===== src/rtl/fc_layer_seq_if.sv =====
// Job/result handshake bundle for the sequential fully-connected layer.
// master drives operands and accepts results; slave is the layer itself.
interface fc_layer_seq_if #(
  parameter int unsigned BATCH_SIZE = 1,
  parameter int unsigned FEAT_SIZE  = 3,
  parameter int unsigned OUT_SIZE   = 2,
  parameter int unsigned DW         = 32
);
  logic                                  in_valid;
  logic                                  in_ready;
  logic [BATCH_SIZE*FEAT_SIZE*DW-1:0]    data;
  logic [FEAT_SIZE*OUT_SIZE*DW-1:0]      weight;
  logic [OUT_SIZE*DW-1:0]                bias;
  logic                                  relu_en;
  logic                                  out_valid;
  logic                                  out_ready;
  logic [BATCH_SIZE*OUT_SIZE*DW-1:0]     result;
  logic                                  busy;

  modport master (
    output in_valid, data, weight, bias, relu_en, out_ready,
    input  in_ready, out_valid, result, busy
  );

  modport slave (
    input  in_valid, data, weight, bias, relu_en, out_ready,
    output in_ready, out_valid, result, busy
  );
endinterface


===== src/rtl/fc_layer_seq.sv =====
// Sequential fully-connected layer: OUT_SIZE MAC lanes stepped over (b,k),
// then one bias/shift/ReLU/saturate pass into a held result register.
module fc_layer_seq #(
  parameter int unsigned BATCH_SIZE = 1,
  parameter int unsigned FEAT_SIZE  = 3,
  parameter int unsigned OUT_SIZE   = 2,
  parameter int unsigned DW         = 32,
  parameter int unsigned FRAC       = 0
) (
  input  logic          clk,
  input  logic          rst,
  fc_layer_seq_if.slave bus
);

  localparam int unsigned ACCW = 2*DW + $clog2(FEAT_SIZE+1) + 1;
  localparam int unsigned BW   = (BATCH_SIZE > 1) ? $clog2(BATCH_SIZE) : 1;
  localparam int unsigned KW   = (FEAT_SIZE  > 1) ? $clog2(FEAT_SIZE)  : 1;
  localparam int unsigned OW   = (OUT_SIZE   > 1) ? $clog2(OUT_SIZE)   : 1;

  localparam logic signed [ACCW-1:0] SAT_MAX = {{(ACCW-DW+1){1'b0}}, {(DW-1){1'b1}}};
  localparam logic signed [ACCW-1:0] SAT_MIN = {{(ACCW-DW+1){1'b1}}, {(DW-1){1'b0}}};

  typedef enum logic [1:0] {IDLE, MAC, BIAS, DONE} state_e;

  state_e state_q, state_d;

  // Packed operand layouts match the flat bus element ordering exactly
  logic [BATCH_SIZE-1:0][FEAT_SIZE-1:0][DW-1:0]   data_q;
  logic [FEAT_SIZE-1:0][OUT_SIZE-1:0][DW-1:0]     weight_q;
  logic [OUT_SIZE-1:0][DW-1:0]                    bias_q;
  logic                                           relu_q;
  logic [BATCH_SIZE-1:0][OUT_SIZE-1:0][ACCW-1:0]  acc_q;
  logic [BATCH_SIZE-1:0][OUT_SIZE-1:0][DW-1:0]    result_q, result_d;
  logic [BW-1:0]                                  b_q;
  logic [KW-1:0]                                  k_q;
  logic                                           out_valid_q;
  logic                                           busy_q;
  logic                                           accept;
  logic                                           last_step;
  logic signed [ACCW-1:0]                         sum_t;

  assign bus.in_ready  = (state_q == IDLE) && !rst;
  assign bus.out_valid = out_valid_q;
  assign bus.result    = result_q;
  assign bus.busy      = busy_q;

  assign accept    = bus.in_valid && bus.in_ready;
  assign last_step = (b_q == BW'(BATCH_SIZE-1)) && (k_q == KW'(FEAT_SIZE-1));

  // Next-state logic
  always_comb begin
    state_d = state_q;
    unique case (state_q)
      IDLE: if (accept)        state_d = MAC;
      MAC:  if (last_step)     state_d = BIAS;
      BIAS:                    state_d = DONE;
      DONE: if (bus.out_ready) state_d = IDLE;
      default:                 state_d = IDLE;
    endcase
  end

  always_ff @(posedge clk or posedge rst) begin
    if (rst) begin
      state_q     <= IDLE;
      out_valid_q <= 1'b0;
      busy_q      <= 1'b0;
    end else begin
      state_q     <= state_d;
      out_valid_q <= (state_d == DONE);
      busy_q      <= (state_d != IDLE);
    end
  end

  // Bias add, floor shift, optional ReLU and saturation for every lane
  always_comb begin
    result_d = '0;
    sum_t    = '0;
    for (int b = 0; b < BATCH_SIZE; b++) begin
      for (int j = 0; j < OUT_SIZE; j++) begin
        sum_t = $signed(acc_q[BW'(b)][OW'(j)])
              + (ACCW'($signed(bias_q[OW'(j)])) <<< FRAC);
        sum_t = sum_t >>> FRAC;
        if (relu_q && sum_t[ACCW-1]) sum_t = '0;
        if (sum_t > SAT_MAX)      sum_t = SAT_MAX;
        else if (sum_t < SAT_MIN) sum_t = SAT_MIN;
        result_d[BW'(b)][OW'(j)] = sum_t[DW-1:0];
      end
    end
  end

  always_ff @(posedge clk or posedge rst) begin
    if (rst) begin
      data_q   <= '0;
      weight_q <= '0;
      bias_q   <= '0;
      relu_q   <= 1'b0;
      acc_q    <= '0;
      result_q <= '0;
      b_q      <= '0;
      k_q      <= '0;
    end else begin
      if (accept) begin
        data_q   <= bus.data;
        weight_q <= bus.weight;
        bias_q   <= bus.bias;
        relu_q   <= bus.relu_en;
        acc_q    <= '0;
        b_q      <= '0;
        k_q      <= '0;
      end
      // Sign-extended operands keep the wrapped unsigned sum two's-complement correct
      if (state_q == MAC) begin
        for (int j = 0; j < OUT_SIZE; j++) begin
          acc_q[b_q][OW'(j)] <= acc_q[b_q][OW'(j)]
                              + ACCW'($signed(data_q[b_q][k_q]))
                              * ACCW'($signed(weight_q[k_q][OW'(j)]));
        end
        if (k_q == KW'(FEAT_SIZE-1)) begin
          k_q <= '0;
          b_q <= b_q + BW'(1);
        end else begin
          k_q <= k_q + KW'(1);
        end
      end
      if (state_q == BIAS) result_q <= result_d;
    end
  end

endmodule

===== src/flat_wrapper.sv =====
// flat-port wrapper written by rule: the top's interface ports become plain ports
module fc_layer_seq_flat 
#(
  parameter int unsigned BATCH_SIZE = 1,
  parameter int unsigned FEAT_SIZE  = 3,
  parameter int unsigned OUT_SIZE   = 2,
  parameter int unsigned DW         = 32,
  parameter int unsigned FRAC       = 0
)
  (clk, rst, bus_in_valid, bus_data, bus_weight, bus_bias, bus_relu_en, bus_out_ready, bus_in_ready, bus_out_valid, bus_result, bus_busy);
  fc_layer_seq_if #(.BATCH_SIZE(BATCH_SIZE), .FEAT_SIZE(FEAT_SIZE), .OUT_SIZE(OUT_SIZE), .DW(DW)) bus_i ();
  input  logic clk;
  input  logic rst;
  input wire logic [$bits(bus_i.in_valid)-1:0] bus_in_valid;
  input wire logic [$bits(bus_i.data)-1:0] bus_data;
  input wire logic [$bits(bus_i.weight)-1:0] bus_weight;
  input wire logic [$bits(bus_i.bias)-1:0] bus_bias;
  input wire logic [$bits(bus_i.relu_en)-1:0] bus_relu_en;
  input wire logic [$bits(bus_i.out_ready)-1:0] bus_out_ready;
  output wire logic [$bits(bus_i.in_ready)-1:0] bus_in_ready;
  output wire logic [$bits(bus_i.out_valid)-1:0] bus_out_valid;
  output wire logic [$bits(bus_i.result)-1:0] bus_result;
  output wire logic [$bits(bus_i.busy)-1:0] bus_busy;
  assign bus_i.in_valid = bus_in_valid;
  assign bus_i.data = bus_data;
  assign bus_i.weight = bus_weight;
  assign bus_i.bias = bus_bias;
  assign bus_i.relu_en = bus_relu_en;
  assign bus_i.out_ready = bus_out_ready;
  assign bus_in_ready = bus_i.in_ready;
  assign bus_out_valid = bus_i.out_valid;
  assign bus_result = bus_i.result;
  assign bus_busy = bus_i.busy;
  fc_layer_seq #(.BATCH_SIZE(BATCH_SIZE), .FEAT_SIZE(FEAT_SIZE), .OUT_SIZE(OUT_SIZE), .DW(DW), .FRAC(FRAC)) u_core (.clk(clk), .rst(rst), .bus(bus_i));
endmodule

===== config.mk =====
export PLATFORM = ihp-sg13g2
export DESIGN_NAME = fc_layer_seq_flat
export DESIGN_NICKNAME = d
export VERILOG_FILES = /design/src/rtl/fc_layer_seq_if.sv /design/src/rtl/fc_layer_seq.sv /design/src/flat_wrapper.sv
export SDC_FILE = /design/constraint.sdc
export NUM_CORES = 2
export LEC_CHECK = 0
export ABC_AREA = 1
export BUFFER_PORTS_ARGS = -buffer_cell sg13g2_buf_2
export CAP_MARGIN = 20
export CORE_UTILIZATION = 40
export CTS_BUF_LIST = sg13g2_buf_16
export DETAILED_ROUTE_END_ITERATION = 8
export HOLD_SLACK_MARGIN = 0.05
export PLACE_DENSITY = 0.62
export SLEW_MARGIN = 15
export SYNTH_ARGS = -nofsm -noshare
export SYNTH_HDL_FRONTEND = slang
export SYNTH_SLANG_ARGS = --single-unit

===== constraint.sdc =====
create_clock -name clk -period 8.4 [get_ports clk]
set_input_delay 0.42 -clock clk [delete_from_list [all_inputs] [get_ports clk]]
set_output_delay 0.42 -clock clk [all_outputs]
set_load 0.05 [all_outputs]

==> reports/metrics.yaml <==
cts-root-buf: "buf_16"
via_per_inst: 5.94
nets: 10500
final_common_cell: "nor2_1"
hold_depth: 3
final_max_slew_viol_count: 0
num_antenna_cells: 0
finClkSkew_ps: 20.8
ys_ff_latch: 331
layout_common_cells: "nor2_1 (1281), nand2_1 (1255), xor2_1 (1232)"
antenna_found_initial: 0
synthSimpleGateAreaFrac_pct: 30.8
design.die.area_um2: 321000
end_kind: "flop"
gp_congestion: 0.512
setup_slack_ps: 795
crit_top_cell: "nand2_2"
cts_tree: "done"
hold_violations: 0
slowest_stage: "buf_1"
clk_path_buf_depth: 3
fin_crit_sh_pct: 90.5
firstDrtPassIters: 6
syn_area_um2: 113000
grt.overflow.total: 0
synth_top_area_cell: "xor2_1"
yosysTopAreaCellShare_pct: 15.8
rows: 140
worstHoldPathType: "in2reg"
path_max_fanout: 8
initialDrtViolationCount: 3085
core_um2: 281000
htreeDepth: 3
maxSlewHeadroom_pct: 69.1
dp_slack_ps: 391
slowest_delay_ps: 290
synth_xor_area_share_pct: 28.3
setup_viol: 0
ys.warnings.count: 1
r2r_cells: 74
cts_made_buffers: 51
tap_cells: 0
path_class: "reg2reg"
rr_startpoint: "u_core.k_q[1]"
num-fill-cells: 18300
wl_mm: 255
synth.yosys.seq_area_share_pct: 14.4
min_from: "bus_data[84]"
cap_violations: 0
syn_avg_cell_area_um2: 11.6
postCtsHoldBufs: 0
netlist_instances: 9770
die-width_um: 566
die_h_um: 566
reg2reg_slack_ps: 790
initial_core_util_pct: 40.2
post-dp-hpwl_mm: 224
cts.sinks: 331
wl_per_cell_um: 25.2
grt_max_degree: 9
drc: 0
period_minus_slack_ps: 7610
outcome: "finished, final reports clean"
drv_fanout: 0
grt_pass1_wl_mm: 390
crit_required_ps: 8580
clk_pin_slew_ps: 30
synthMuxAreaShare_pct: 3.07
ys_top_cells_by_area: "xor2_1 (16%), dfrbpq_1 (14%), xnor2_1 (12%)"
clk_latency_ps: 310
max_slew.worst_pin.slew_ps: 774
area_growth_pct: 2.96
drive_gt1_share_pct: 8.11
worstHoldEndpoint: "u_core.data_q[84]"
yosysUniqueCellTypes: 39
ioPinCount: 424
io_buffers: 263
synth-compound-area-share_pct: 14.5
cp.arrival_ps: 7780
vias: 60300
grt_pass1_vias: 59200
synth_comb_area_leader: "simple AND/OR/NAND/NOR gates"
max_freq_ghz: 0.131
r2r_end: "u_core.acc_q[65]"
ant_nets: 0
grt.total_usage_pct: 9.99
setup.worst_path.start_class: "flop"
## cells in the mapped netlist
| cell | number |
|---|---|
| dfrbpq_1 | 331 |
| nand2_1 | 1258 |
| buf_8 | 58 |
| buf_2 | 84 |
| a221oi_1 | 25 |
| nand4_1 | 19 |
| a21oi_2 | 13 |
| dlygate4sd2_1 | 1 |
| a21o_1 | 451 |
| and2_1 | 347 |
| nor3_1 | 22 |
| nor2b_2 | 6 |
| buf_16 | 27 |
| and3_1 | 17 |
| nand3b_1 | 18 |
| nand2_2 | 242 |
| nor2b_1 | 360 |
| o21ai_1 | 342 |
| nor4_1 | 6 |
| a22oi_1 | 70 |
| mux2_1 | 191 |
| or2_2 | 1 |
| inv_2 | 37 |
| nor2_2 | 58 |
| nand2b_1 | 261 |
| buf_4 | 42 |
| nor2_1 | 1283 |
| nand2b_2 | 10 |
| xnor2_1 | 967 |
| inv_1 | 610 |
| tielo | 1 |
| nand3_1 | 336 |
| a21oi_1 | 688 |
| inv_8 | 4 |
| and3_2 | 1 |
| buf_1 | 318 |
| inv_4 | 21 |
| or2_1 | 12 |
| xor2_1 | 1232 |
## worst max-delay path by stage
stage                        startpoint               end  slack, ps  depth (start not counted)
after floorplan           u_core.k_q[1]  u_core.acc_q[66]       2040                         92
after global placement    u_core.k_q[0]  u_core.acc_q[66]        380                         87
after detailed placement  u_core.k_q[1]  u_core.acc_q[66]        390                         84
after CTS                 u_core.k_q[1]  u_core.acc_q[66]        350                         84
after global routing      u_core.k_q[0]  u_core.acc_q[66]         -4                         91
final                     u_core.k_q[1]  u_core.acc_q[65]        790                         74
## state kept, by name, summed over array words and instances (netlist names), 2 cells and up
name and flops:
u_core.data_q 96, u_core.weight_q 96, u_core.acc_q 67, u_core.bias_q 32, u_core.bus.result 32, u_core.k_q 2
u_core.state_q 2
## cells by family after synthesis
group                     Yosys count
DFF                               331
other                               1
and+or+nand+nor                  4257
muxes                             191
AOI/OAI and AO/OA                1589
xor gates and xnor gates         2199
buffers and inverters            1202
## area by class of cell
type	instances	area, um2	area share (%)
Clock inverter	3	20.0	0.0172
Clock buffer	57	2590	2.22
Tie cell	32	232	0.200
Sequential cell	331	16200	13.9
Timing Repair Buffer	818	6750	5.80
Multi-Input combinational cell	8236	86600	74.5
Inverter	672	3900	3.36
## worst max-delay path: cells and delay by family, from the launching register on
| family | cells | cell delay, ps |
|---|---|---|
| simple gates | 49 | 3340 |
| xor+xnor | 16 | 2810 |
| buf+inv | 7 | 970 |
| flops | 1 | 250 |
| compound gates | 2 | 160 |
## per-layer routing
| layer | global-route usage, % | wire (um) | part of all wire (%) |
|---|---|---|---|
| Metal2 | 23.4 | 129000 | 51 |
| Metal3 | 16.6 | 113000 | 44 |
| Metal4 | 0.578 | 12300 | 4.8 |
| Metal5 | 0.0116 | 269 | 0.11 |
## metrics by stage
| stage | std cells | cell area (um2) | utilization [%] | TNS, ps | hold slack (ps) |
|---|---|---|---|---|---|
| 6_report | 10100 | 116000 | 41.4 | 0 | 289 |
| 3_5_place_dp | 10000 | 113000 | 40.2 | 0 | 282 |
| 2_1_floorplan | 9801 | 113000 | - | 0 | 266 |
| 3_3_place_gp | 10000 | 113000 | 40.2 | 0 | 281 |
| 4_1_cts | 10100 | 116000 | 41.2 | 0 | 202 |
| 5_1_grt | 10100 | 116000 | 41.4 | -7.13 | 169 |
## repair_timing
item | 4_1_cts | 5_1_grt
hold endpoints to repair | 0 | 0
setup buffers | 0 | 55
endpoints found under the setup margin | 0 | 11
gates resized for setup | 0 | 57
Power is left out: the tool's default activity adds up to more than one toggle a clock period on the data nets, which glitch-free logic cannot reach.
